## src/rtl/cache_fill_ctrl_pkg.sv

```systemverilog
// Shared types and sizing helpers for the page-cache fill controller.
package cache_pkg;

    // Controller sequencing: wait for a lookup, burst a page in, report it.
    typedef enum logic [1:0] {
        ST_IDLE = 2'd0,
        ST_FILL = 2'd1,
        ST_DONE = 2'd2
    } fill_state_t;

    localparam int DEF_PAGES     = 32'sd4;
    localparam int DEF_PAGE_BITS = 32'sd8;
    localparam int DEF_ADDR_W    = 32'sd16;

    // Tag and page-index widths for the default geometry.
    localparam int TAG_W = DEF_ADDR_W - DEF_PAGE_BITS;
    localparam int IDX_W = $clog2(DEF_PAGES);

    // Tag width for an arbitrary geometry.
    function automatic int f_tag_w(input int addr_w, input int page_bits);
        return addr_w - page_bits;
    endfunction

    // Page-index width; never narrower than one bit.
    function automatic int f_idx_w(input int pages);
        return (pages > 32'sd1) ? $clog2(pages) : 32'sd1;
    endfunction

endpackage

```

## src/rtl/cache_fill_ctrl_if.sv

```systemverilog
// CPU-side lookup, backing-memory read and cache-array write signals of the
// fill controller, bundled so the controller and its environment share one port.
interface cache_fill_ctrl_if import cache_pkg::*; #(
    parameter int PAGES     = DEF_PAGES,
    parameter int PAGE_BITS = DEF_PAGE_BITS,
    parameter int ADDR_W    = DEF_ADDR_W
) ();
    localparam int IF_IDX_W = f_idx_w(PAGES);

    // CPU side
    logic                  cpu_valid;
    logic [ADDR_W-1:0]     cpu_a;
    logic                  flush;
    logic                  cpu_rdy;
    logic                  hit;
    logic [IF_IDX_W-1:0]   hit_page;

    // Backing-memory read side
    logic                  mem_req;
    logic [ADDR_W-1:0]     mem_addr;
    logic                  mem_ack;
    logic [7:0]            mem_data;

    // Cache-array write side
    logic                  fill_we;
    logic [IF_IDX_W-1:0]   fill_page;
    logic [PAGE_BITS-1:0]  fill_off;
    logic [7:0]            fill_data;

    // Environment: CPU strobe source, backing memory, cache-array sink.
    modport master (
        output cpu_valid, cpu_a, flush, mem_ack, mem_data,
        input  cpu_rdy, hit, hit_page, mem_req, mem_addr,
               fill_we, fill_page, fill_off, fill_data
    );

    // Fill controller.
    modport slave (
        input  cpu_valid, cpu_a, flush, mem_ack, mem_data,
        output cpu_rdy, hit, hit_page, mem_req, mem_addr,
               fill_we, fill_page, fill_off, fill_data
    );

endinterface

```

## src/rtl/cache_fill_ctrl_tag_store.sv

```systemverilog
// Tag and valid registers for every cache page, with a parallel tag compare,
// lowest-invalid-page selection and a whole-cache invalidate.
module cache_tag_store import cache_pkg::*; #(
    parameter int PAGES   = DEF_PAGES,
    parameter int P_TAG_W = TAG_W,
    parameter int P_IDX_W = IDX_W
) (
    input  logic               clk,
    input  logic               rst_n,
    input  logic [P_TAG_W-1:0] i_lookup_tag,
    output logic               o_hit,
    output logic [P_IDX_W-1:0] o_hit_idx,
    output logic               o_any_invalid,
    output logic [P_IDX_W-1:0] o_free_idx,
    input  logic               i_set_we,
    input  logic [P_IDX_W-1:0] i_set_idx,
    input  logic [P_TAG_W-1:0] i_set_tag,
    input  logic               i_clear_all
);

    logic [P_TAG_W-1:0] r_tag [PAGES];
    logic [PAGES-1:0]   r_valid;

    logic               w_hit;
    logic [P_IDX_W-1:0] w_hit_idx;
    logic [P_IDX_W-1:0] w_free_idx;

    // Install a freshly filled page; an invalidate overrides everything.
    always_ff @(posedge clk) begin
        if (!rst_n) begin
            r_valid <= '0;
            for (int i = 0; i < PAGES; i++) begin
                r_tag[i] <= '0;
            end
        end else begin
            if (i_set_we) begin
                r_tag[i_set_idx]   <= i_set_tag;
                r_valid[i_set_idx] <= 1'b1;
            end
            if (i_clear_all) begin
                r_valid <= '0;
            end
        end
    end

    // Compare every page at once; scanning downwards leaves the lowest index.
    always_comb begin
        w_hit      = 1'b0;
        w_hit_idx  = '0;
        w_free_idx = '0;
        for (int i = PAGES - 1; i >= 0; i--) begin
            w_hit_idx  = (r_valid[i] && (r_tag[i] == i_lookup_tag)) ? P_IDX_W'(i) : w_hit_idx;
            w_hit      = w_hit | (r_valid[i] && (r_tag[i] == i_lookup_tag));
            w_free_idx = (!r_valid[i]) ? P_IDX_W'(i) : w_free_idx;
        end
    end

    assign o_hit         = w_hit;
    assign o_hit_idx     = w_hit_idx;
    assign o_free_idx    = w_free_idx;
    assign o_any_invalid = ~&r_valid;

endmodule

```

## src/rtl/cache_fill_ctrl.sv

```systemverilog
// Miss handler and page refill sequencer for the CPU-side page cache. Looks up
// each strobed CPU address, stalls the CPU on a miss, bursts the victim page in
// from backing memory and writes every byte into the cache array.
module cache_fill_ctrl import cache_pkg::*; #(
    parameter int PAGES     = DEF_PAGES,
    parameter int PAGE_BITS = DEF_PAGE_BITS,
    parameter int ADDR_W    = DEF_ADDR_W
) (
    input  logic             fpga,
    input  logic             rst_n,
    cache_fill_ctrl_if.slave bus
);

    localparam int                   L_TAG_W   = f_tag_w(ADDR_W, PAGE_BITS);
    localparam int                   L_IDX_W   = f_idx_w(PAGES);
    localparam logic [PAGE_BITS-1:0] L_CNT_ONE = PAGE_BITS'(1'b1);
    localparam logic [L_IDX_W-1:0]   L_IDX_ONE = L_IDX_W'(1'b1);

    // State and registered outputs
    fill_state_t          r_state;
    logic [L_TAG_W-1:0]   r_tag;
    logic [L_IDX_W-1:0]   r_victim;
    logic [PAGE_BITS-1:0] r_cnt;
    logic [L_IDX_W-1:0]   r_rr;
    logic                 r_flush_pend;
    logic                 r_cpu_rdy;
    logic                 r_hit;
    logic [L_IDX_W-1:0]   r_hit_page;
    logic                 r_mem_req;
    logic [ADDR_W-1:0]    r_mem_addr;
    logic                 r_fill_we;
    logic [L_IDX_W-1:0]   r_fill_page;
    logic [PAGE_BITS-1:0] r_fill_off;
    logic [7:0]           r_fill_data;

    // Next-state values
    fill_state_t          w_state_nxt;
    logic [L_TAG_W-1:0]   w_tag_nxt;
    logic [L_IDX_W-1:0]   w_victim_nxt;
    logic [PAGE_BITS-1:0] w_cnt_nxt;
    logic [L_IDX_W-1:0]   w_rr_nxt;
    logic                 w_flush_pend_nxt;
    logic                 w_cpu_rdy_nxt;
    logic                 w_hit_nxt;
    logic [L_IDX_W-1:0]   w_hit_page_nxt;
    logic                 w_mem_req_nxt;
    logic [ADDR_W-1:0]    w_mem_addr_nxt;
    logic                 w_fill_we_nxt;
    logic [L_IDX_W-1:0]   w_fill_page_nxt;
    logic [PAGE_BITS-1:0] w_fill_off_nxt;
    logic [7:0]           w_fill_data_nxt;

    // Tag store interface
    logic [L_TAG_W-1:0]   w_lookup_tag;
    logic                 w_store_hit;
    logic [L_IDX_W-1:0]   w_store_hit_idx;
    logic                 w_any_invalid;
    logic [L_IDX_W-1:0]   w_free_idx;
    logic                 w_set_we;
    logic                 w_clear_all;

    logic                 w_ack;
    logic [PAGE_BITS-1:0] w_cnt_inc;

    assign w_lookup_tag = bus.cpu_a[ADDR_W-1:PAGE_BITS];
    assign w_ack        = r_mem_req & bus.mem_ack;
    assign w_cnt_inc    = r_cnt + L_CNT_ONE;

    cache_tag_store #(
        .PAGES   (PAGES),
        .P_TAG_W (L_TAG_W),
        .P_IDX_W (L_IDX_W)
    ) u_tag_store (
        .clk           (fpga),
        .rst_n         (rst_n),
        .i_lookup_tag  (w_lookup_tag),
        .o_hit         (w_store_hit),
        .o_hit_idx     (w_store_hit_idx),
        .o_any_invalid (w_any_invalid),
        .o_free_idx    (w_free_idx),
        .i_set_we      (w_set_we),
        .i_set_idx     (r_victim),
        .i_set_tag     (r_tag),
        .i_clear_all   (w_clear_all)
    );

    // Next-state and next-output decode for the IDLE/FILL/DONE sequence.
    always_comb begin
        w_state_nxt      = r_state;
        w_tag_nxt        = r_tag;
        w_victim_nxt     = r_victim;
        w_cnt_nxt        = r_cnt;
        w_rr_nxt         = r_rr;
        w_flush_pend_nxt = r_flush_pend;
        w_cpu_rdy_nxt    = r_cpu_rdy;
        w_hit_nxt        = 1'b0;
        w_hit_page_nxt   = r_hit_page;
        w_mem_req_nxt    = r_mem_req;
        w_mem_addr_nxt   = r_mem_addr;
        w_fill_we_nxt    = 1'b0;
        w_fill_page_nxt  = r_fill_page;
        w_fill_off_nxt   = r_fill_off;
        w_fill_data_nxt  = r_fill_data;
        w_set_we         = 1'b0;
        w_clear_all      = 1'b0;

        case (r_state)
            ST_IDLE: begin
                w_cpu_rdy_nxt = 1'b1;
                w_mem_req_nxt = 1'b0;
                w_clear_all   = bus.flush;
                if (bus.cpu_valid) begin
                    // A coincident flush empties the cache, so the lookup misses.
                    if (w_store_hit && !bus.flush) begin
                        w_hit_nxt      = 1'b1;
                        w_hit_page_nxt = w_store_hit_idx;
                    end else begin
                        w_tag_nxt      = w_lookup_tag;
                        if (bus.flush) begin
                            w_victim_nxt = '0;
                        end else if (w_any_invalid) begin
                            w_victim_nxt = w_free_idx;
                        end else begin
                            w_victim_nxt = r_rr;
                        end
                        w_cnt_nxt      = '0;
                        w_mem_req_nxt  = 1'b1;
                        w_mem_addr_nxt = {w_lookup_tag, {PAGE_BITS{1'b0}}};
                        w_cpu_rdy_nxt  = 1'b0;
                        w_state_nxt    = ST_FILL;
                    end
                end else begin
                    w_state_nxt = ST_IDLE;
                end
            end

            ST_FILL: begin
                // A flush mid-burst waits until the page has been reported.
                w_flush_pend_nxt = r_flush_pend | bus.flush;
                if (w_ack) begin
                    w_fill_we_nxt   = 1'b1;
                    w_fill_page_nxt = r_victim;
                    w_fill_off_nxt  = r_cnt;
                    w_fill_data_nxt = bus.mem_data;
                    w_cnt_nxt       = w_cnt_inc;
                    w_mem_addr_nxt  = {r_tag, w_cnt_inc};
                    if (r_cnt == '1) begin
                        w_mem_req_nxt  = 1'b0;
                        w_set_we       = 1'b1;
                        w_rr_nxt       = r_victim + L_IDX_ONE;
                        w_hit_nxt      = 1'b1;
                        w_hit_page_nxt = r_victim;
                        w_cpu_rdy_nxt  = 1'b1;
                        w_state_nxt    = ST_DONE;
                    end else begin
                        w_state_nxt = ST_FILL;
                    end
                end else begin
                    w_state_nxt = ST_FILL;
                end
            end

            ST_DONE: begin
                w_clear_all      = bus.flush | r_flush_pend;
                w_flush_pend_nxt = 1'b0;
                w_state_nxt      = ST_IDLE;
            end

            default: begin
                w_state_nxt      = ST_IDLE;
                w_cpu_rdy_nxt    = 1'b1;
                w_mem_req_nxt    = 1'b0;
                w_flush_pend_nxt = 1'b0;
            end
        endcase
    end

    // State and output registers; reset returns every element to its idle value.
    always_ff @(posedge fpga) begin
        if (!rst_n) begin
            r_state      <= ST_IDLE;
            r_tag        <= '0;
            r_victim     <= '0;
            r_cnt        <= '0;
            r_rr         <= '0;
            r_flush_pend <= 1'b0;
            r_cpu_rdy    <= 1'b1;
            r_hit        <= 1'b0;
            r_hit_page   <= '0;
            r_mem_req    <= 1'b0;
            r_mem_addr   <= '0;
            r_fill_we    <= 1'b0;
            r_fill_page  <= '0;
            r_fill_off   <= '0;
            r_fill_data  <= 8'h00;
        end else begin
            r_state      <= w_state_nxt;
            r_tag        <= w_tag_nxt;
            r_victim     <= w_victim_nxt;
            r_cnt        <= w_cnt_nxt;
            r_rr         <= w_rr_nxt;
            r_flush_pend <= w_flush_pend_nxt;
            r_cpu_rdy    <= w_cpu_rdy_nxt;
            r_hit        <= w_hit_nxt;
            r_hit_page   <= w_hit_page_nxt;
            r_mem_req    <= w_mem_req_nxt;
            r_mem_addr   <= w_mem_addr_nxt;
            r_fill_we    <= w_fill_we_nxt;
            r_fill_page  <= w_fill_page_nxt;
            r_fill_off   <= w_fill_off_nxt;
            r_fill_data  <= w_fill_data_nxt;
        end
    end

    assign bus.cpu_rdy   = r_cpu_rdy;
    assign bus.hit       = r_hit;
    assign bus.hit_page  = r_hit_page;
    assign bus.mem_req   = r_mem_req;
    assign bus.mem_addr  = r_mem_addr;
    assign bus.fill_we   = r_fill_we;
    assign bus.fill_page = r_fill_page;
    assign bus.fill_off  = r_fill_off;
    assign bus.fill_data = r_fill_data;

endmodule

```

## src/flat_wrapper.sv

```systemverilog
// flat-port wrapper written by rule: the top's interface ports become plain ports
module cache_fill_ctrl_flat import cache_pkg::*;
#(
    parameter int PAGES     = DEF_PAGES,
    parameter int PAGE_BITS = DEF_PAGE_BITS,
    parameter int ADDR_W    = DEF_ADDR_W
)
  (fpga, rst_n, bus_cpu_valid, bus_cpu_a, bus_flush, bus_mem_ack, bus_mem_data, bus_cpu_rdy, bus_hit, bus_hit_page, bus_mem_req, bus_mem_addr, bus_fill_we, bus_fill_page, bus_fill_off, bus_fill_data);
  cache_fill_ctrl_if #(.PAGES(PAGES), .PAGE_BITS(PAGE_BITS), .ADDR_W(ADDR_W)) bus_i ();
  input  logic fpga;
  input  logic rst_n;
  input wire logic [$bits(bus_i.cpu_valid)-1:0] bus_cpu_valid;
  input wire logic [$bits(bus_i.cpu_a)-1:0] bus_cpu_a;
  input wire logic [$bits(bus_i.flush)-1:0] bus_flush;
  input wire logic [$bits(bus_i.mem_ack)-1:0] bus_mem_ack;
  input wire logic [$bits(bus_i.mem_data)-1:0] bus_mem_data;
  output wire logic [$bits(bus_i.cpu_rdy)-1:0] bus_cpu_rdy;
  output wire logic [$bits(bus_i.hit)-1:0] bus_hit;
  output wire logic [$bits(bus_i.hit_page)-1:0] bus_hit_page;
  output wire logic [$bits(bus_i.mem_req)-1:0] bus_mem_req;
  output wire logic [$bits(bus_i.mem_addr)-1:0] bus_mem_addr;
  output wire logic [$bits(bus_i.fill_we)-1:0] bus_fill_we;
  output wire logic [$bits(bus_i.fill_page)-1:0] bus_fill_page;
  output wire logic [$bits(bus_i.fill_off)-1:0] bus_fill_off;
  output wire logic [$bits(bus_i.fill_data)-1:0] bus_fill_data;
  assign bus_i.cpu_valid = bus_cpu_valid;
  assign bus_i.cpu_a = bus_cpu_a;
  assign bus_i.flush = bus_flush;
  assign bus_i.mem_ack = bus_mem_ack;
  assign bus_i.mem_data = bus_mem_data;
  assign bus_cpu_rdy = bus_i.cpu_rdy;
  assign bus_hit = bus_i.hit;
  assign bus_hit_page = bus_i.hit_page;
  assign bus_mem_req = bus_i.mem_req;
  assign bus_mem_addr = bus_i.mem_addr;
  assign bus_fill_we = bus_i.fill_we;
  assign bus_fill_page = bus_i.fill_page;
  assign bus_fill_off = bus_i.fill_off;
  assign bus_fill_data = bus_i.fill_data;
  cache_fill_ctrl #(.PAGES(PAGES), .PAGE_BITS(PAGE_BITS), .ADDR_W(ADDR_W)) u_core (.fpga(fpga), .rst_n(rst_n), .bus(bus_i));
endmodule
```

## config.mk

```make
export PLATFORM = ihp-sg13g2
export DESIGN_NAME = cache_fill_ctrl_flat
export DESIGN_NICKNAME = d
export VERILOG_FILES = /design/src/rtl/cache_fill_ctrl_pkg.sv /design/src/rtl/cache_fill_ctrl_if.sv /design/src/rtl/cache_fill_ctrl_tag_store.sv /design/src/rtl/cache_fill_ctrl.sv /design/src/flat_wrapper.sv
export SDC_FILE = /design/constraint.sdc
export NUM_CORES = 1
export LEC_CHECK = 0
export BUFFER_PORTS_ARGS = -buffer_cell sg13g2_buf_4
export CAP_MARGIN = 20
export CORE_MARGIN = 20
export CORE_UTILIZATION = 55
export DETAILED_ROUTE_END_ITERATION = 10
export HOLD_SLACK_MARGIN = 0.1
export PLACE_DENSITY = 0.85
export SYNTH_ARGS = -nofsm -noshare
export SYNTH_HDL_FRONTEND = slang
export SYNTH_SLANG_ARGS = --single-unit
```

## constraint.sdc

```tcl
create_clock -name fpga -period 1.8 [get_ports fpga]
set_input_delay 0.09 -clock fpga [delete_from_list [all_inputs] [get_ports fpga]]
set_output_delay 0.09 -clock fpga [all_outputs]
set_load 0.005 [all_outputs]
```

## ihp-sg13g2_excerpts/config.mk

```make
# Excerpt of ihp-sg13g2/config.mk
# A value set with ?= is a default, which the design's own settings replace.
export DONT_USE_CELLS += \
sg13g2_lgcp_1 \
sg13g2_sighold \
sg13g2_slgcp_1 \
sg13g2_dfrbp_2
export IO_PLACER_V ?= Metal2
export IO_PLACER_H ?= Metal3
export CORE_MARGIN ?= 17.5
export PLACE_DENSITY ?= 0.65
export MIN_ROUTING_LAYER    ?= Metal2
export MAX_ROUTING_LAYER    ?= Metal5
```

## ihp-sg13g2_excerpts/tech.lef

```lef
# Excerpt of ihp-sg13g2/lef/sg13g2_tech.lef
LAYER Metal2
  TYPE ROUTING ;
  DIRECTION VERTICAL ;
  PITCH 0.48 ;
  WIDTH 0.20 ;
END Metal2
LAYER Metal3
  TYPE ROUTING ;
  DIRECTION HORIZONTAL ;
  PITCH 0.42 ;
  WIDTH 0.20 ;
END Metal3
LAYER Metal4
  TYPE ROUTING ;
  DIRECTION VERTICAL ;
  PITCH 0.48 ;
  WIDTH 0.20 ;
END Metal4
LAYER Metal5
  TYPE ROUTING ;
  DIRECTION HORIZONTAL ;
  PITCH 0.42 ;
  WIDTH 0.20 ;
END Metal5
# Excerpt of ihp-sg13g2/lef/sg13g2_stdcell.lef
SITE CoreSite
  CLASS CORE ;
  SIZE 0.48 BY 3.78 ;
END CoreSite
```

## ihp-sg13g2_excerpts/setRC.tcl

```tcl
# Excerpt of ihp-sg13g2/setRC.tcl
# kohm/um and pF/um, for estimates until the routed wires are extracted.
set_layer_rc -layer Metal2 -resistance 2.53519E-03 -capacitance 1.69121E-04
set_layer_rc -layer Metal3 -resistance 1.54329E-03 -capacitance 1.82832E-04
set_layer_rc -layer Metal4 -resistance 6.31424E-04 -capacitance 1.66454E-04
set_layer_rc -layer Metal5 -resistance 6.84051E-04 -capacitance 8.57431E-05
set_wire_rc -signal -resistance 2.07259E-03 -capacitance 1.73072E-04
set_wire_rc -clock -resistance 2.48603E-03 -capacitance 1.44812E-04
```

## ihp-sg13g2_excerpts/cells.lib

```liberty
/* An excerpt, not the whole library; the values are those that the flow read. It holds, for a
   selection of cell families, the type with the most instances after synthesis of run 1. Some cells
   of the worst setup path after synthesis of run 1 are included. Delay tables are given for some
   arcs of that path. The other tables are samples, cut to their first index points. Other cells,
   attributes and tables are omitted. */
/* ihp-sg13g2/lib/sg13g2_stdcell_typ_1p20V_25C.lib */
library (sg13g2_stdcell_typ_1p20V_25C) {
  delay_model : table_lookup;
  capacitive_load_unit (1,pf);
  leakage_power_unit : "1pW";
  time_unit : "1ns";
  voltage_unit : "1V";
  input_threshold_pct_fall : 50;
  input_threshold_pct_rise : 50;
  nom_temperature : 25;
  nom_voltage : 1.2;
  output_threshold_pct_fall : 50;
  output_threshold_pct_rise : 50;
  slew_lower_threshold_pct_fall : 20;
  slew_lower_threshold_pct_rise : 20;
  slew_upper_threshold_pct_fall : 80;
  slew_upper_threshold_pct_rise : 80;
  operating_conditions (sg13g2_stdcell_typ_1p20V_25C) {
    process : 1;
    temperature : 25;
    voltage : 1.2;
  }
  power_lut_template (POWER_7x7ds1) {
    variable_1 : input_transition_time;
    variable_2 : total_output_net_capacitance;
  }
  lu_table_template (TIMING_DELAY_7x7ds1) {
    variable_1 : input_net_transition;
    variable_2 : total_output_net_capacitance;
  }
  power_lut_template (passive_POWER_7x1ds1) {
    variable_1 : input_transition_time;
  }
  cell (sg13g2_and2_1) {
    area : 9.072;
    cell_leakage_power : 137.61;
    pin (X) {
      direction : "output";
      function : "(A*B)";
      timing () {
        related_pin : "B";
        timing_sense : positive_unate;
        timing_type : combinational;
        cell_rise (TIMING_DELAY_7x7ds1) {
          index_1 ("0.0186, 0.0966, 0.174, 0.3294, 0.6408, 1.263, 2.5074");
          index_2 ("0.001, 0.0234, 0.039, 0.0648, 0.108, 0.18, 0.3");
          values ( \
            "0.0708644, 0.139707, 0.183297, 0.254913, 0.374553, 0.573992, 0.906072", \
            "0.101782, 0.171414, 0.21506, 0.286705, 0.406499, 0.60576, 0.938076", \
            "0.12286, 0.19369, 0.237393, 0.309169, 0.428788, 0.628273, 0.960245", \
            "0.153264, 0.226618, 0.270243, 0.341977, 0.461873, 0.661303, 0.993491", \
            "0.194895, 0.275986, 0.319144, 0.390797, 0.510158, 0.709518, 1.04161", \
            "0.249501, 0.343695, 0.388548, 0.460117, 0.57928, 0.778562, 1.11102", \
            "0.321032, 0.436225, 0.485923, 0.559083, 0.679413, 0.879465, 1.2122" \
          );
        }
      }
    }
    pin (A) {
      direction : "input";
      capacitance : 0.00254256;
      rise_capacitance : 0.00254437;
      fall_capacitance : 0.00254074;
    }
    pin (B) {
      direction : "input";
      capacitance : 0.00253612;
      rise_capacitance : 0.0025895;
      fall_capacitance : 0.00248274;
    }
  }
  cell (sg13g2_dfrbpq_1) {
    area : 48.9888;
    cell_leakage_power : 510.516;
    pin (Q) {
      direction : "output";
      function : "IQ";
    }
    pin (CLK) {
      direction : "input";
      capacitance : 0.00276968;
      rise_capacitance : 0.00296935;
      fall_capacitance : 0.00253673;
      internal_power () {
        rise_power (passive_POWER_7x1ds1) {
          index_1 ("0.0186, 0.0966, 0.174");
          values ( \
            "0.0110468, 0.0106605, 0.0106869" \
          );
        }
      }
    }
    pin (D) {
      direction : "input";
      capacitance : 0.00141962;
      rise_capacitance : 0.00140953;
      fall_capacitance : 0.00142972;
    }
    pin (RESET_B) {
      direction : "input";
      capacitance : 0.00508666;
      rise_capacitance : 0.00509659;
      fall_capacitance : 0.00507838;
    }
    ff (IQ,IQN) {
      clear : "RESET_B'";
      clocked_on : "CLK";
      next_state : "D";
    }
  }
  cell (sg13g2_nand2_1) {
    area : 7.2576;
    cell_leakage_power : 81.2456;
    pin (Y) {
      direction : "output";
      function : "!(A*B)";
      internal_power () {
        related_pin : "B";
        rise_power (POWER_7x7ds1) {
          index_1 ("0.0186, 0.0966");
          index_2 ("0.001, 0.0234, 0.039");
          values ( \
            "0.00191815, 0.00206323, 0.00203896", \
            "0.00176814, 0.00192937, 0.00193448" \
          );
        }
      }
    }
    pin (A) {
      direction : "input";
      capacitance : 0.00288593;
      rise_capacitance : 0.00292764;
      fall_capacitance : 0.00284422;
    }
    pin (B) {
      direction : "input";
      capacitance : 0.00297812;
      rise_capacitance : 0.00309603;
      fall_capacitance : 0.0028602;
    }
  }
  cell (sg13g2_nor3_2) {
    area : 16.3296;
    pin (Y) {
      direction : "output";
      function : "!(A+B+C)";
      timing () {
        related_pin : "B";
        timing_sense : negative_unate;
        timing_type : combinational;
        cell_rise (TIMING_DELAY_7x7ds1) {
          index_1 ("0.0186, 0.0966, 0.174, 0.3294, 0.6408, 1.263, 2.5074");
          index_2 ("0.001, 0.0468, 0.078, 0.1296, 0.216, 0.36, 0.6");
          values ( \
            "0.0646975, 0.269395, 0.406645, 0.633352, 1.01275, 1.64505, 2.69874", \
            "0.0892436, 0.298488, 0.43628, 0.663492, 1.04352, 1.67575, 2.72967", \
            "0.103805, 0.324675, 0.46273, 0.689967, 1.07028, 1.70316, 2.75697", \
            "0.121817, 0.374676, 0.516109, 0.744561, 1.12484, 1.75806, 2.81241", \
            "0.144463, 0.459076, 0.61494, 0.853322, 1.23753, 1.87139, 2.92623", \
            "0.178861, 0.584793, 0.771326, 1.04058, 1.44919, 2.09473, 3.1501", \
            "0.233236, 0.762208, 1.00207, 1.33103, 1.8054, 2.50736, 3.5984" \
          );
        }
      }
    }
    pin (A) {
      direction : "input";
      capacitance : 0.00575969;
      rise_capacitance : 0.00569391;
      fall_capacitance : 0.00582547;
    }
    pin (B) {
      direction : "input";
      capacitance : 0.0057518;
      rise_capacitance : 0.00575015;
      fall_capacitance : 0.00575344;
    }
    pin (C) {
      direction : "input";
      capacitance : 0.00557185;
      rise_capacitance : 0.00574315;
      fall_capacitance : 0.00540054;
    }
  }
}
```

Cells and area after synthesis of run 1, for the excerpt's cell types

Instances and area:

| cell             | number | total area (um^2) |
|---|---|---|
| dfrbpq_1         | 91     | 4458.0 |
| nand2_1          | 72     | 522.5 |
| and2_1           | 53     | 480.8 |
| nor3_2           | 1      | 16.3 |
| other types (29) | 299    | 3360.2 |
| all cells        | 516    | 8837.8 |

Cell delays on the worst setup path before layout of run 1

Ideal clock, no wire load.

Path kind: register to register
Launch clock arrival: 0.0000 ns

Arcs:

| cell     | timing arc | transitions | input slew (ns) | fanout | output load (pF) | cell delay (ns) | output arrival (ns) |
|---|---|---|---|---|---|---|---|
| dfrbpq_1 | CLK->Q     | rise->rise  | 0.0000          | 2      | 0.0137           | 0.1843          | 0.1843 |
| buf_8    | A->X       | rise->rise  | 0.0659          | 7      | 0.0207           | 0.0866          | 0.2709 |
| and4_1   | B->X       | rise->rise  | 0.0260          | 1      | 0.0087           | 0.1590          | 0.4299 |
| buf_8    | A->X       | rise->rise  | 0.0608          | 7      | 0.0215           | 0.0844          | 0.5144 |
| nand4_1  | D->Y       | rise->fall  | 0.0262          | 3      | 0.0120           | 0.1733          | 0.6876 |
| nor3_2   | B->Y       | fall->rise  | 0.1729          | 7      | 0.0213           | 0.2014          | 0.8890 |
| nand3_1  | C->Y       | rise->fall  | 0.1785          | 1      | 0.0036           | 0.1177          | 1.0067 |
| buf_4    | A->X       | fall->fall  | 0.0685          | 9      | 0.0430           | 0.1158          | 1.1225 |
| mux2_1   | S->X       | fall->rise  | 0.0481          | 1      | 0.0026           | 0.1331          | 1.2556 |
| and2_1   | B->X       | rise->rise  | 0.0314          | 1      | 0.0014           | 0.0772          | 1.3328 |

Data arrival time: 1.3328 ns
Required time: 1.6831 ns
Path slack: 0.3503 ns

==> qor.txt, run 1 <==
Port-buffer cells: 60
Clock Sinks: 91
Slew HR: 0.887
CTS Buffer Depth: 2
Max-fanout violation count: 1
Share of post-route cells with drive strength above 1: 0.123
DR pass1 iterations: 5
Pwr/cell area: 387 mW/mm^2
Max Fanout on Critical Path: 7
Syn. warnings: 1
Row Count: 32
Post-synthesis cell count: 516
Compound-cell area share of the yosys netlist: 0.0778
Drc violations: 0
Synth area leader: dfrbpq_1
Worst setup EP type: register
Total CTS buffers: 17
Vias per cell: 5.78
Mean post-synth cell area: 17.1 um^2
First DRT Iteration DRCs: 234
CP bufs+invs: 1
First-pass GRT wire length: 27600 um
Placed instance count: 663
CORE AREA: 0.0153 mm^2
Fillcell total: 672
Area delta synth->final: 24.4%
Min Tclk post-route: 1.65 ns
Lkg Pwr: 340 nW
Final worst-path cycle share: 0.916
# diodes: 0
Crit Reg-Reg Endpoint: u_core.u_tag_store.r_tag[3][2]
Fin. Hold Viols: 0
R2R depth: 7
Largest family of logic cells by synthesized area: simple AND/OR/NAND/NOR gates
Xor/xnor share of the synthesized area: 0.0542
Worst IR Drop VDD: 6690 uV
Die width: 167 um
TritonCTS clock tree: built
Slew @ Worst Pin: 0.285 ns
CTS root buffer: buf_4
HPWL Detailed: 13700 um
Die height: 167 um
CTS H-tree depth: 4
Failing checks: fanout limit
Vias: 4083
WS Path Type: register to register
Hold_ws: 0.190 ns
Top delay family on crit path: simple AND/OR/NAND/NOR gates
Largest net degree at the start of global routing: 17
Max Cap Viol: 0
Count leader, synth: dfrbpq_1
Setup Viol. Count Final: 0
Count of cell types in the netlist: 33
Clock Pin Slew Worst Setup and Hold Paths: 0.04 ns
ANT nets after route: 0
Worst EP required: 2.01 ns
Initial antenna violation count: 0
Grt total ovfl: 0
# Taps: 0
Reg2reg setup slack: 0.15 ns
GRT Total Usage: 0.0853
Worst path depth: 7
Startpoint types: register
Hold Crit Class: primary input to register
CP Launch Point: u_core.r_cnt[2]
Slowest cell on crit path: dfrbpq_1
Final GP Congestion: 0.537
Critical Path Max Stage Delay: 0.25 ns
Initial Util: 0.579
R2R Path Start: u_core.r_cnt[2]
Final #Nets: 732
Top-Level Pins: 69
Commonest cells post-synth: 91 x dfrbpq_1, 72 x nand2_1, 53 x and2_1, 44 x mux2_1, 41 x a21oi_1
Setup tns final: 0 ns
Worst EP arrival: 1.86 ns
Main flop type after synthesis: dfrbpq_1
Drt wl/cell: 24.6 um
Share of the synthesized area in the top cell type: 0.504
Synthesized area: 0.00884 mm^2
Non-filler cells, final: 706
Area contributors post-synth: dfrbpq_1 50%, mux2_1 9.0%, nand2_1 5.9%
Total power: 4.26 mW
F_max: 607 MHz
Status: complete, but fails checks
Post-CTS sizing: 0
Fraction of the mapped netlist area in simple logic gates: 0.217
Multiplexer area fraction after synthesis: 0.0903
Unrepaired setup endpoints after global routing: no
Drt total wl: 17300 um
Die area: 0.0278 mm^2
Final Max Slew Viols: 0
Vias in the first global route: 4040
CP Capture Point: u_core.u_tag_store.r_tag[3][2]
Clock network latency to the later pin of the worst-skew pair: 0.33 ns
Sequential element share of the synthesized area: 0.504
Final Skew: 0.00579 ns
FF+latch count, synth: 91
Crit path cell chain: and4_1, nand4_1, nor3_2, nand3_1, buf_1, mux2_1, and2_1
## routing by layer
metal / part of all wire / wire, um / GRT usage / up-vias
Metal5: 0.0021 / 37 / 0 / -
Metal4: 0.033 / 574 / 0.000161 / 3
Metal3: 0.39 / 6790 / 0.121 / 131
Metal2: 0.57 / 9940 / 0.233 / 1849
Metal1: - / - / - / 2100
## state kept, by name (all words and copies together) (netlist names)
signal,flops
u_core.r_cnt,7
u_core.bus.fill_data,8
u_core.bus.mem_addr,9
u_core.u_tag_store.r_tag,32
u_core.bus.hit_page,2
u_core.bus.fill_we,1
u_core.r_state,2
u_core.bus.mem_req,1
u_core.r_victim,2
u_core.u_tag_store.r_valid,4
u_core.bus.cpu_rdy,1
u_core.r_flush_pend,1
u_core.r_rr,2
u_core.r_tag,8
u_core.bus.fill_off,8
u_core.bus.fill_page,2
u_core.bus.hit,1
## worst min-delay path: cells and delay by family
kind	cells	cell delay (ns)
simple gates	2	0.18
mux	1	0.10
compound gates	1	0.06
buf+inv	1	0.06
## where the power goes
part	switching, mW	total [mW]	internal [mW]
clock network	0.496	1.17	0.678
logic	0.149	0.281	0.132
registers	0.0239	2.80	2.78
total	0.669	4.26	3.59
## cells in the final DEF, fill, tap and decap left out, types with 3 or more instances in the layout
cell type,instances
and2_1,53
nor2_1,27
inv_1,17
or3_1,3
nor2b_1,4
tiehi,91
and4_1,4
a221oi_1,5
a22oi_1,3
dfrbpq_1,91
a21oi_1,41
nand2_1,72
nand3_1,16
buf_8,16
nand4_1,11
xnor2_1,32
nor3_1,18
buf_1,38
buf_4,62
o21ai_1,16
nand2b_1,4
buf_2,4
a21o_1,4
dlygate4sd3_1,19
mux2_1,44
## worst min path at each step
stage / start / end / slack (ns) / cells past startpoint
2_1_floorplan: bus_mem_data[0] / u_core.bus.fill_data[0] / 0.20 / 2
3_5_place_dp: bus_mem_data[4] / u_core.bus.fill_data[4] / 0.27 / 3
5_1_grt: bus_mem_ack / u_core.r_cnt[5] / 0.19 / 5
3_3_place_gp: bus_mem_data[1] / u_core.bus.fill_data[1] / 0.26 / 3
4_1_cts: bus_mem_ack / u_core.r_cnt[5] / 0.18 / 5
6_report: bus_mem_ack / u_core.r_cnt[5] / 0.19 / 5
## area by class of cell
class                      count  area [um^2]  area share
clock buffer                  17          392      0.0356
tie                           91          660      0.0601
timing repair buffer         122         1510       0.137
sequential                    91         4460       0.406
inverter                      12         65.3     0.00594
multi-input combinational    368         3880       0.353
clock inverter                 5         27.2     0.00248
## metrics by stage
stage / worst slack, ns / instance area [um^2] / util
after floorplan: 0.350 / 9490 / -
after global placement: 0.219 / 10200 / 0.671
after detailed placement: 0.185 / 10200 / 0.671
after CTS: 0.152 / 11000 / 0.719
after global routing: 0.00153 / 11000 / 0.720
final: 0.152 / 11000 / 0.720
## kinds of logic after synthesis
| family | count (synthesis) |
|---|---|
| buf+inv | 56 |
| flops | 91 |
| mux | 44 |
| compound gates | 70 |
| simple gates | 221 |
| other cells | 1 |
| xor+xnor | 33 |
## what timing repair did
action                                 in CTS  in global routing
setup endpoints to repair                   0                  1
setup buffers                               0                  2
hold buffers                               19                  0
endpoints found under the hold margin      39                  0
Power figures use the tool's default switching activity.
==> run 2, diff against run 1 <==
--- a/config.mk
+++ b/config.mk
@@ -9,6 +9,8 @@
 export CAP_MARGIN = 20
 export CORE_MARGIN = 20
 export CORE_UTILIZATION = 55
+export CTS_BUF_LIST = sg13g2_buf_8 sg13g2_buf_16
+export CTS_CLUSTER_SIZE = 4
 export DETAILED_ROUTE_END_ITERATION = 10
 export HOLD_SLACK_MARGIN = 0.1
 export PLACE_DENSITY = 0.85
==> run 2 against run 1 <==
  * The flow still finishes with violations (fanout limit)
  * Clock power increased by 68%
  * Utilization grew 2.3 points
  * Worst hold slack lost 0.061 ns
  * Via count grew 0.44%
  * Cell area increased by 3.1%
  * Die area is the same
  * First-iteration DRC count up 28%
  * Flip-flop and latch count is the same
  * Global-route usage grew 0.34 points
  * Cell count shrank 0.14%
==> qor.txt, run 2 (same netlist as run 1, synthesis figures left out) <==
Status: complete, but fails checks
Failing checks: fanout limit
Drc violations: 0 (unchanged)
WL Metal4: 710 um (+24%)
Fin. Hold Viols: 0 (unchanged)
Top-Level Pins: 69 (unchanged)
Grt total ovfl: 0 (unchanged)
Placed instance count: 663 (unchanged)
CTS root buffer: buf_8
Final Cell Area: 0.0113 mm^2 (+3.1%)
Setup Viol. Count Final: 0 (unchanged)
ANT nets after route: 0 (unchanged)
Metal2 WL: 10300 um (+3.8%)
Non-filler cells, final: 705 (-0.14%)
Port-buffer cells: 60 (unchanged)
Die height: 167 um (unchanged)
CTS Buffer Depth: 2 (unchanged)
Fin util: 0.743 (+0.0226)
Fillcell total: 643 (-4.3%)
R2R Path Start: u_core.r_cnt[2]
Final GP Congestion: 0.537 (unchanged)
Initial antenna violation count: 0 (unchanged)
Lkg Pwr: 329 nW (-3.2%)
CORE AREA: 0.0153 mm^2 (unchanged)
Final #Nets: 731 (-0.14%)
Hold Path End: u_core.bus.cpu_rdy
Clock Sinks: 91 (unchanged)
Max Cap Viol: 0 (unchanged)
DR pass1 iterations: 4 (-1)
WS Path Type: primary input to register
Pwr/cell area: 445 mW/mm^2 (+15%)
Total power: 5.04 mW (+18%)
Final worst-path cycle share: 0.926 (+0.0105)
GRT Total Usage: 0.0887 (+0.00337)
Pre-CTS WS: 0.185 ns (unchanged)
Initial Util: 0.579 (unchanged)
Drt total wl: 18000 um (+3.8%)
Unrepaired setup endpoints after global routing: no
Vias per cell: 5.82 (+0.58%)
Clock network latency to the later pin of the worst-skew pair: 0.30 ns (-0.03 ns)
Vias: 4101 (+0.44%)
Clock Pin Slew Worst Setup and Hold Paths: 0.03 ns (about the same)
Drt wl/cell: 25.5 um (+4.0%)
Slew HR: 0.878 (-0.00885)
Reg2reg setup slack: 0.15 ns (about the same)
Critical Path Max Stage Delay: 0.38 ns (+0.13 ns)
Final Skew: 0.00527 ns (-0.000516 ns)
First DRT Iteration DRCs: 299 (+28%)
Vias in the first global route: 4064 (+0.59%)
Top sig layer: Metal4
Startpoint types: primary input
HPWL Detailed: 13700 um (unchanged)
Share of post-route cells with drive strength above 1: 0.126 (+0.00301)
# Taps: 0 (unchanged)
Slowest cell on crit path: dlygate4sd3_1
Min Tclk post-route: 1.67 ns (+0.0188 ns)
First-pass GRT wire length: 28400 um (+3.1%)
Row Count: 32 (unchanged)
Setup tns final: 0 ns (unchanged)
Die width: 167 um (unchanged)
Max Fanout on Critical Path: 8 (+1)
Hold Crit Class: primary input to register
Worst EP required: 1.97 ns (-0.04 ns)
Commonest cells after routing, fill and taps aside: 91 x dfrbpq_1, 91 x tiehi, 72 x nand2_1, 61 x buf_4, 53 x and2_1
# diodes: 0 (unchanged)
Largest register FFs: 32 (unchanged)
Worst EP arrival: 1.84 ns (-0.02 ns)
Total CTS buffers: 17 (unchanged)
Hold path start: bus_cpu_valid
CTS H-tree depth: 4 (unchanged)
Worst setup EP type: register
Die area: 0.0278 mm^2 (unchanged)
PnR worst setup slack: 0.133 ns (-0.0188 ns)
Worst IR Drop VDD: 29100 uV (+330%)
Hold_ws: 0.130 ns (-0.0605 ns)
Crit path cell chain: dlygate4sd3_1, buf_4, xnor2_1, nand3_1, nor3_1, or4_2, a21oi_2, buf_1, mux2_1
Hold depth: 4 (-1)
TritonCTS clock tree: built
Most flop-heavy register: u_core.u_tag_store.r_tag
Area delta synth->final: 28.3%
R2R depth: 8 (+1)
Largest net degree at the start of global routing: 17 (unchanged)
Slew @ Worst Pin: 0.307 ns (+0.0222 ns)
Max-fanout violation count: 1 (unchanged)
DP Area: 0.0102 mm^2 (unchanged)
F_max: 600 MHz (-1.1%)
Final Max Slew Viols: 0 (unchanged)
DR WL Metal3: 6980 um (+2.8%)
Crit Reg-Reg Endpoint: u_core.u_tag_store.r_tag[2][2]
[run 2: cell count changes in the layout (fill, tap and decap cells not counted)]
cell,delta
or4_2,+1
buf_16,+16
or4_1,-1
buf_8,-15
buf_2,+1
buf_4,-1
buf_1,-1
dlygate4sd3_1,-1
[run 2: routing by layer]
layer / vias up / global-route usage
Metal5: - / 0
Metal4: 0 / 0.00161
Metal3: 138 / 0.122
Metal2: 1867 / 0.246
Metal1: 2096 / -
[run 2: what timing repair did]
action	in CTS	in global routing
resized for setup	0	2
endpoints found under the setup margin	0	13
setup buffers	0	2
hold endpoints to repair	24	0
hold buffers	18	0
[run 2: cell type report]
cell class	instances	area (um^2)	share of cell area
multi-input cells	368	3880	0.343
clock buffers	17	749	0.0661
clock inverters	5	27.2	0.00240
repair buffers	121	1490	0.132
inverters	12	65.3	0.00576
tie cells	91	660	0.0582
flip-flops and latches	91	4460	0.393
[run 2: worst max path at each step]
stage	startpoint	endpoint	slack, ns	depth (start not counted)
2_1_floorplan	u_core.r_cnt[1]	u_core.u_tag_store.r_tag[1][0]	0.35	9
3_3_place_gp	u_core.r_cnt[2]	u_core.u_tag_store.r_tag[3][5]	0.22	7
3_5_place_dp	u_core.r_cnt[2]	u_core.u_tag_store.r_tag[3][2]	0.19	7
4_1_cts	bus_cpu_a[8]	u_core.bus.mem_addr[8]	0.11	9
5_1_grt	bus_cpu_a[13]	u_core.bus.mem_addr[13]	0.02	9
6_report	bus_cpu_a[8]	u_core.bus.mem_addr[13]	0.13	9
[run 2: critical path, delay by kind of cell]
| kind | cells | cell delay (ns) |
|---|---|---|
| and+or+nand+nor | 3 | 0.49 |
| xor gates and xnor gates | 1 | 0.15 |
| muxes | 1 | 0.21 |
| AOI/OAI and AO/OA | 1 | 0.17 |
| buffers and inverters | 3 | 0.74 |
[run 2: where the power goes]
part / total (mW) / internal (mW) / switching (mW)
Clock: 1.96 / 1.34 / 0.618
Combinational: 0.281 / 0.131 / 0.150
Sequential: 2.81 / 2.78 / 0.0248
==> run 3, diff against run 2 <==
--- a/config.mk
+++ b/config.mk
@@ -7,13 +7,16 @@
 export LEC_CHECK = 0
 export BUFFER_PORTS_ARGS = -buffer_cell sg13g2_buf_4
 export CAP_MARGIN = 20
+export CELL_PAD_IN_SITES_DETAIL_PLACEMENT = 0
+export CELL_PAD_IN_SITES_GLOBAL_PLACEMENT = 1
 export CORE_MARGIN = 20
-export CORE_UTILIZATION = 55
+export CORE_UTILIZATION = 47
 export CTS_BUF_LIST = sg13g2_buf_8 sg13g2_buf_16
 export CTS_CLUSTER_SIZE = 4
 export DETAILED_ROUTE_END_ITERATION = 10
 export HOLD_SLACK_MARGIN = 0.1
-export PLACE_DENSITY = 0.85
+export PLACE_DENSITY = 0.89
+export RECOVER_POWER = 25
 export SYNTH_ARGS = -nofsm -noshare
 export SYNTH_HDL_FRONTEND = slang
 export SYNTH_SLANG_ARGS = --single-unit
==> run 3 against run 2 <==
  * The run still ends with fanout limit unresolved
  * Clock-buffer cell count unchanged
  * Critical path depth is the same
  * Clock skew is 0.0011 ns higher
  * Clock power hardly changed
  * Global-route usage fell by 1.2 points
  * Worst hold slack worse by 0.0068 ns
  * Worst setup slack got worse by 0.027 ns
  * Flip-flop and latch count stayed put
  * Cell area is 0.30% lower
  * Via count shrank 5.0%
  * Maximum frequency decreased by 1.6%
  * First-iteration DRC count down 39%
  * Critical path type unchanged
  * Largest power group unchanged
==> qor.txt, run 3 (same netlist as run 1, synthesis figures left out) <==
Status: complete, but fails checks
Failing checks: fanout limit
Startpoint types: primary input
HPWL Detailed: 13100 um (-4.2%)
Hold path start: bus_cpu_valid
Worst EP required: 1.98 ns (about the same)
Die width: 177 um (+6.2%)
Crit Reg-Reg Endpoint: u_core.u_tag_store.r_tag[1][3]
Multi-input logic area: 0.00388 mm^2 (unchanged)
Setup Viol. Count Final: 0 (unchanged)
Drt wl/cell: 24.4 um (-4.4%)
R2R Path Start: u_core.r_cnt[2]
R2R depth: 7 (-1)
Total CTS buffers: 17 (unchanged)
Setup tns final: 0 ns (unchanged)
Final Max Slew Viols: 0 (unchanged)
ANT nets after route: 0 (unchanged)
Initial antenna violation count: 0 (unchanged)
Unrepaired setup endpoints after global routing: no
Final GP Congestion: 0.484 (-9.8%)
DR WL Metal3: 7340 um (+5.2%)
Fillcell total: 898 (+40%)
Largest net degree at the start of global routing: 17 (unchanged)
Drc violations: 0 (unchanged)
Pwr/cell area: 445 mW/mm^2 (+0.14%)
WL Metal4: 537 um (-24%)
# Taps: 0 (unchanged)
GRT Total Usage: 0.0763 (-0.0124)
Port-buffer cells: 60 (unchanged)
Area delta synth->final: 27.9%
Hold_ws: 0.123 ns (-0.00682 ns)
Reg2reg setup slack: 0.14 ns (about the same)
Clock Pin Slew Worst Setup and Hold Paths: 0.03 ns (about the same)
CTS H-tree depth: 4 (unchanged)
Max Fanout on Critical Path: 8 (unchanged)
Hold Path End: u_core.bus.hit_page[1]
F_max: 590 MHz (-1.6%)
Initial Util: 0.488 (-0.0905)
Top sig layer: Metal4
Post-CTS setup buffers: 0 (unchanged)
Lkg Pwr: 499 nW (+52%)
Die area: 0.0314 mm^2 (+13%)
Final #Nets: 730 (-0.14%)
Fin. Hold Viols: 0 (unchanged)
Metal2 WL: 9310 um (-9.8%)
Final Cell Area: 0.0113 mm^2 (-0.30%)
FF/Latch Area: 0.00446 mm^2 (unchanged)
Row Count: 35 (+9.4%)
Share of post-route cells with drive strength above 1: 0.0795 (-0.0467)
WS Path Type: primary input to register
Hold depth: 5 (+1)
Final worst-path cycle share: 0.941 (+0.0152)
DR pass1 iterations: 4 (unchanged)
CORE AREA: 0.0181 mm^2 (+19%)
CTS root buffer: buf_8
Vias in the first global route: 4019 (-1.1%)
Vias per cell: 5.53 (-4.9%)
Slew HR: 0.878 (about the same)
Max-fanout violation count: 1 (unchanged)
Worst setup EP type: register
DP Area: 0.0103 mm^2 (+0.21%)
Clock network latency to the later pin of the worst-skew pair: 0.30 ns (about the same)
Final Skew: 0.00640 ns (+0.00112 ns)
Grt total ovfl: 0 (unchanged)
First-pass GRT wire length: 27200 um (-4.4%)
Min Tclk post-route: 1.69 ns (+0.0274 ns)
Slew @ Worst Pin: 0.307 ns (-0.000153 ns)
First DRT Iteration DRCs: 182 (-39%)
Commonest cells after routing, fill and taps aside: 91 x dfrbpq_1, 91 x tiehi, 72 x nand2_1, 53 x and2_1, 44 x mux2_1
Fin util: 0.625 (-0.118)
Most flop-heavy register: u_core.u_tag_store.r_tag
TritonCTS clock tree: built
Die height: 177 um (+6.2%)
Worst IR Drop VDD: 11200 uV (-62%)
Hold Crit Class: primary input to register
Worst EP arrival: 1.87 ns (+0.03 ns)
# diodes: 0 (unchanged)
Drt total wl: 17200 um (-4.5%)
Vias: 3895 (-5.0%)
CTS Buffer Depth: 2 (unchanged)
Max Cap Viol: 0 (unchanged)
Top-Level Pins: 69 (unchanged)
Largest register FFs: 32 (unchanged)
Clock Sinks: 91 (unchanged)
-- run 3: cell types whose count changed in the layout (fill, tap and decap cells not counted) --
cell	change
buf_4	-31
dlygate4sd2_1	+29
buf_1	+4
buf_2	-2
and4_1	-1
and4_2	+1
dlygate4sd3_1	-1
or4_1	+1
or4_2	-1
-- run 3: where the power goes --
group	total [mW]	internal, mW	switching (mW)
combinational	0.270	0.126	0.144
clock	1.96	1.34	0.621
sequential	2.81	2.78	0.0247
-- run 3: area by class of cell --
| cell class | count | area share |
|---|---|---|
| clock inverters | 5 | 0.00241 |
| inverters | 12 | 0.00578 |
| clock buffers | 17 | 0.0663 |
| tie cells | 91 | 0.0584 |
| flip-flops and latches | 91 | 0.394 |
| repair buffers | 120 | 0.129 |
| multi-input cells | 368 | 0.344 |
-- run 3: what timing repair did --
action | in CTS | in global routing
resized for setup | 0 | 1
hold buffers | 17 | 0
hold endpoints to repair | 20 | 0
endpoints found under the setup margin | 0 | 7
-- run 3: worst max-delay path by stage --
stage | from | end | cells past startpoint
floorplan | u_core.r_cnt[1] | u_core.u_tag_store.r_tag[1][0] | 9
global placement | u_core.r_cnt[2] | u_core.u_tag_store.r_tag[1][4] | 7
detailed placement | u_core.r_cnt[3] | u_core.u_tag_store.r_tag[1][4] | 7
CTS | bus_cpu_a[10] | u_core.bus.mem_addr[9] | 9
global route | u_core.r_cnt[3] | u_core.u_tag_store.r_tag[1][3] | 7
finish | bus_cpu_a[10] | u_core.bus.mem_addr[9] | 9
-- run 3: per-stage QoR --
stage / worst slack [ns] / std cells / total power, mW
finish: 0.106 / 704 / 5.03
global route: 0.0141 / 704 / 5.16
CTS: 0.108 / 704 / 5.06
detailed placement: 0.147 / 665 / 3.08
global placement: 0.164 / 665 / 3.07
floorplan: 0.350 / 606 / 2.98
-- run 3: worst max-delay path, stage by stage --
cell	delay, ns
dlygate4sd3_1	0.35
buf_4	0.12
xnor2_1	0.15
nand3_1	0.14
nor3_1	0.20
or4_1	0.24
a21oi_2	0.16
buf_1	0.22
mux2_1	0.18
-- run 3: metal layers --
layer	up-vias	global-route usage
Metal5	-	0
Metal4	0	0
Metal3	80	0.117
Metal2	1736	0.198
Metal1	2079	-
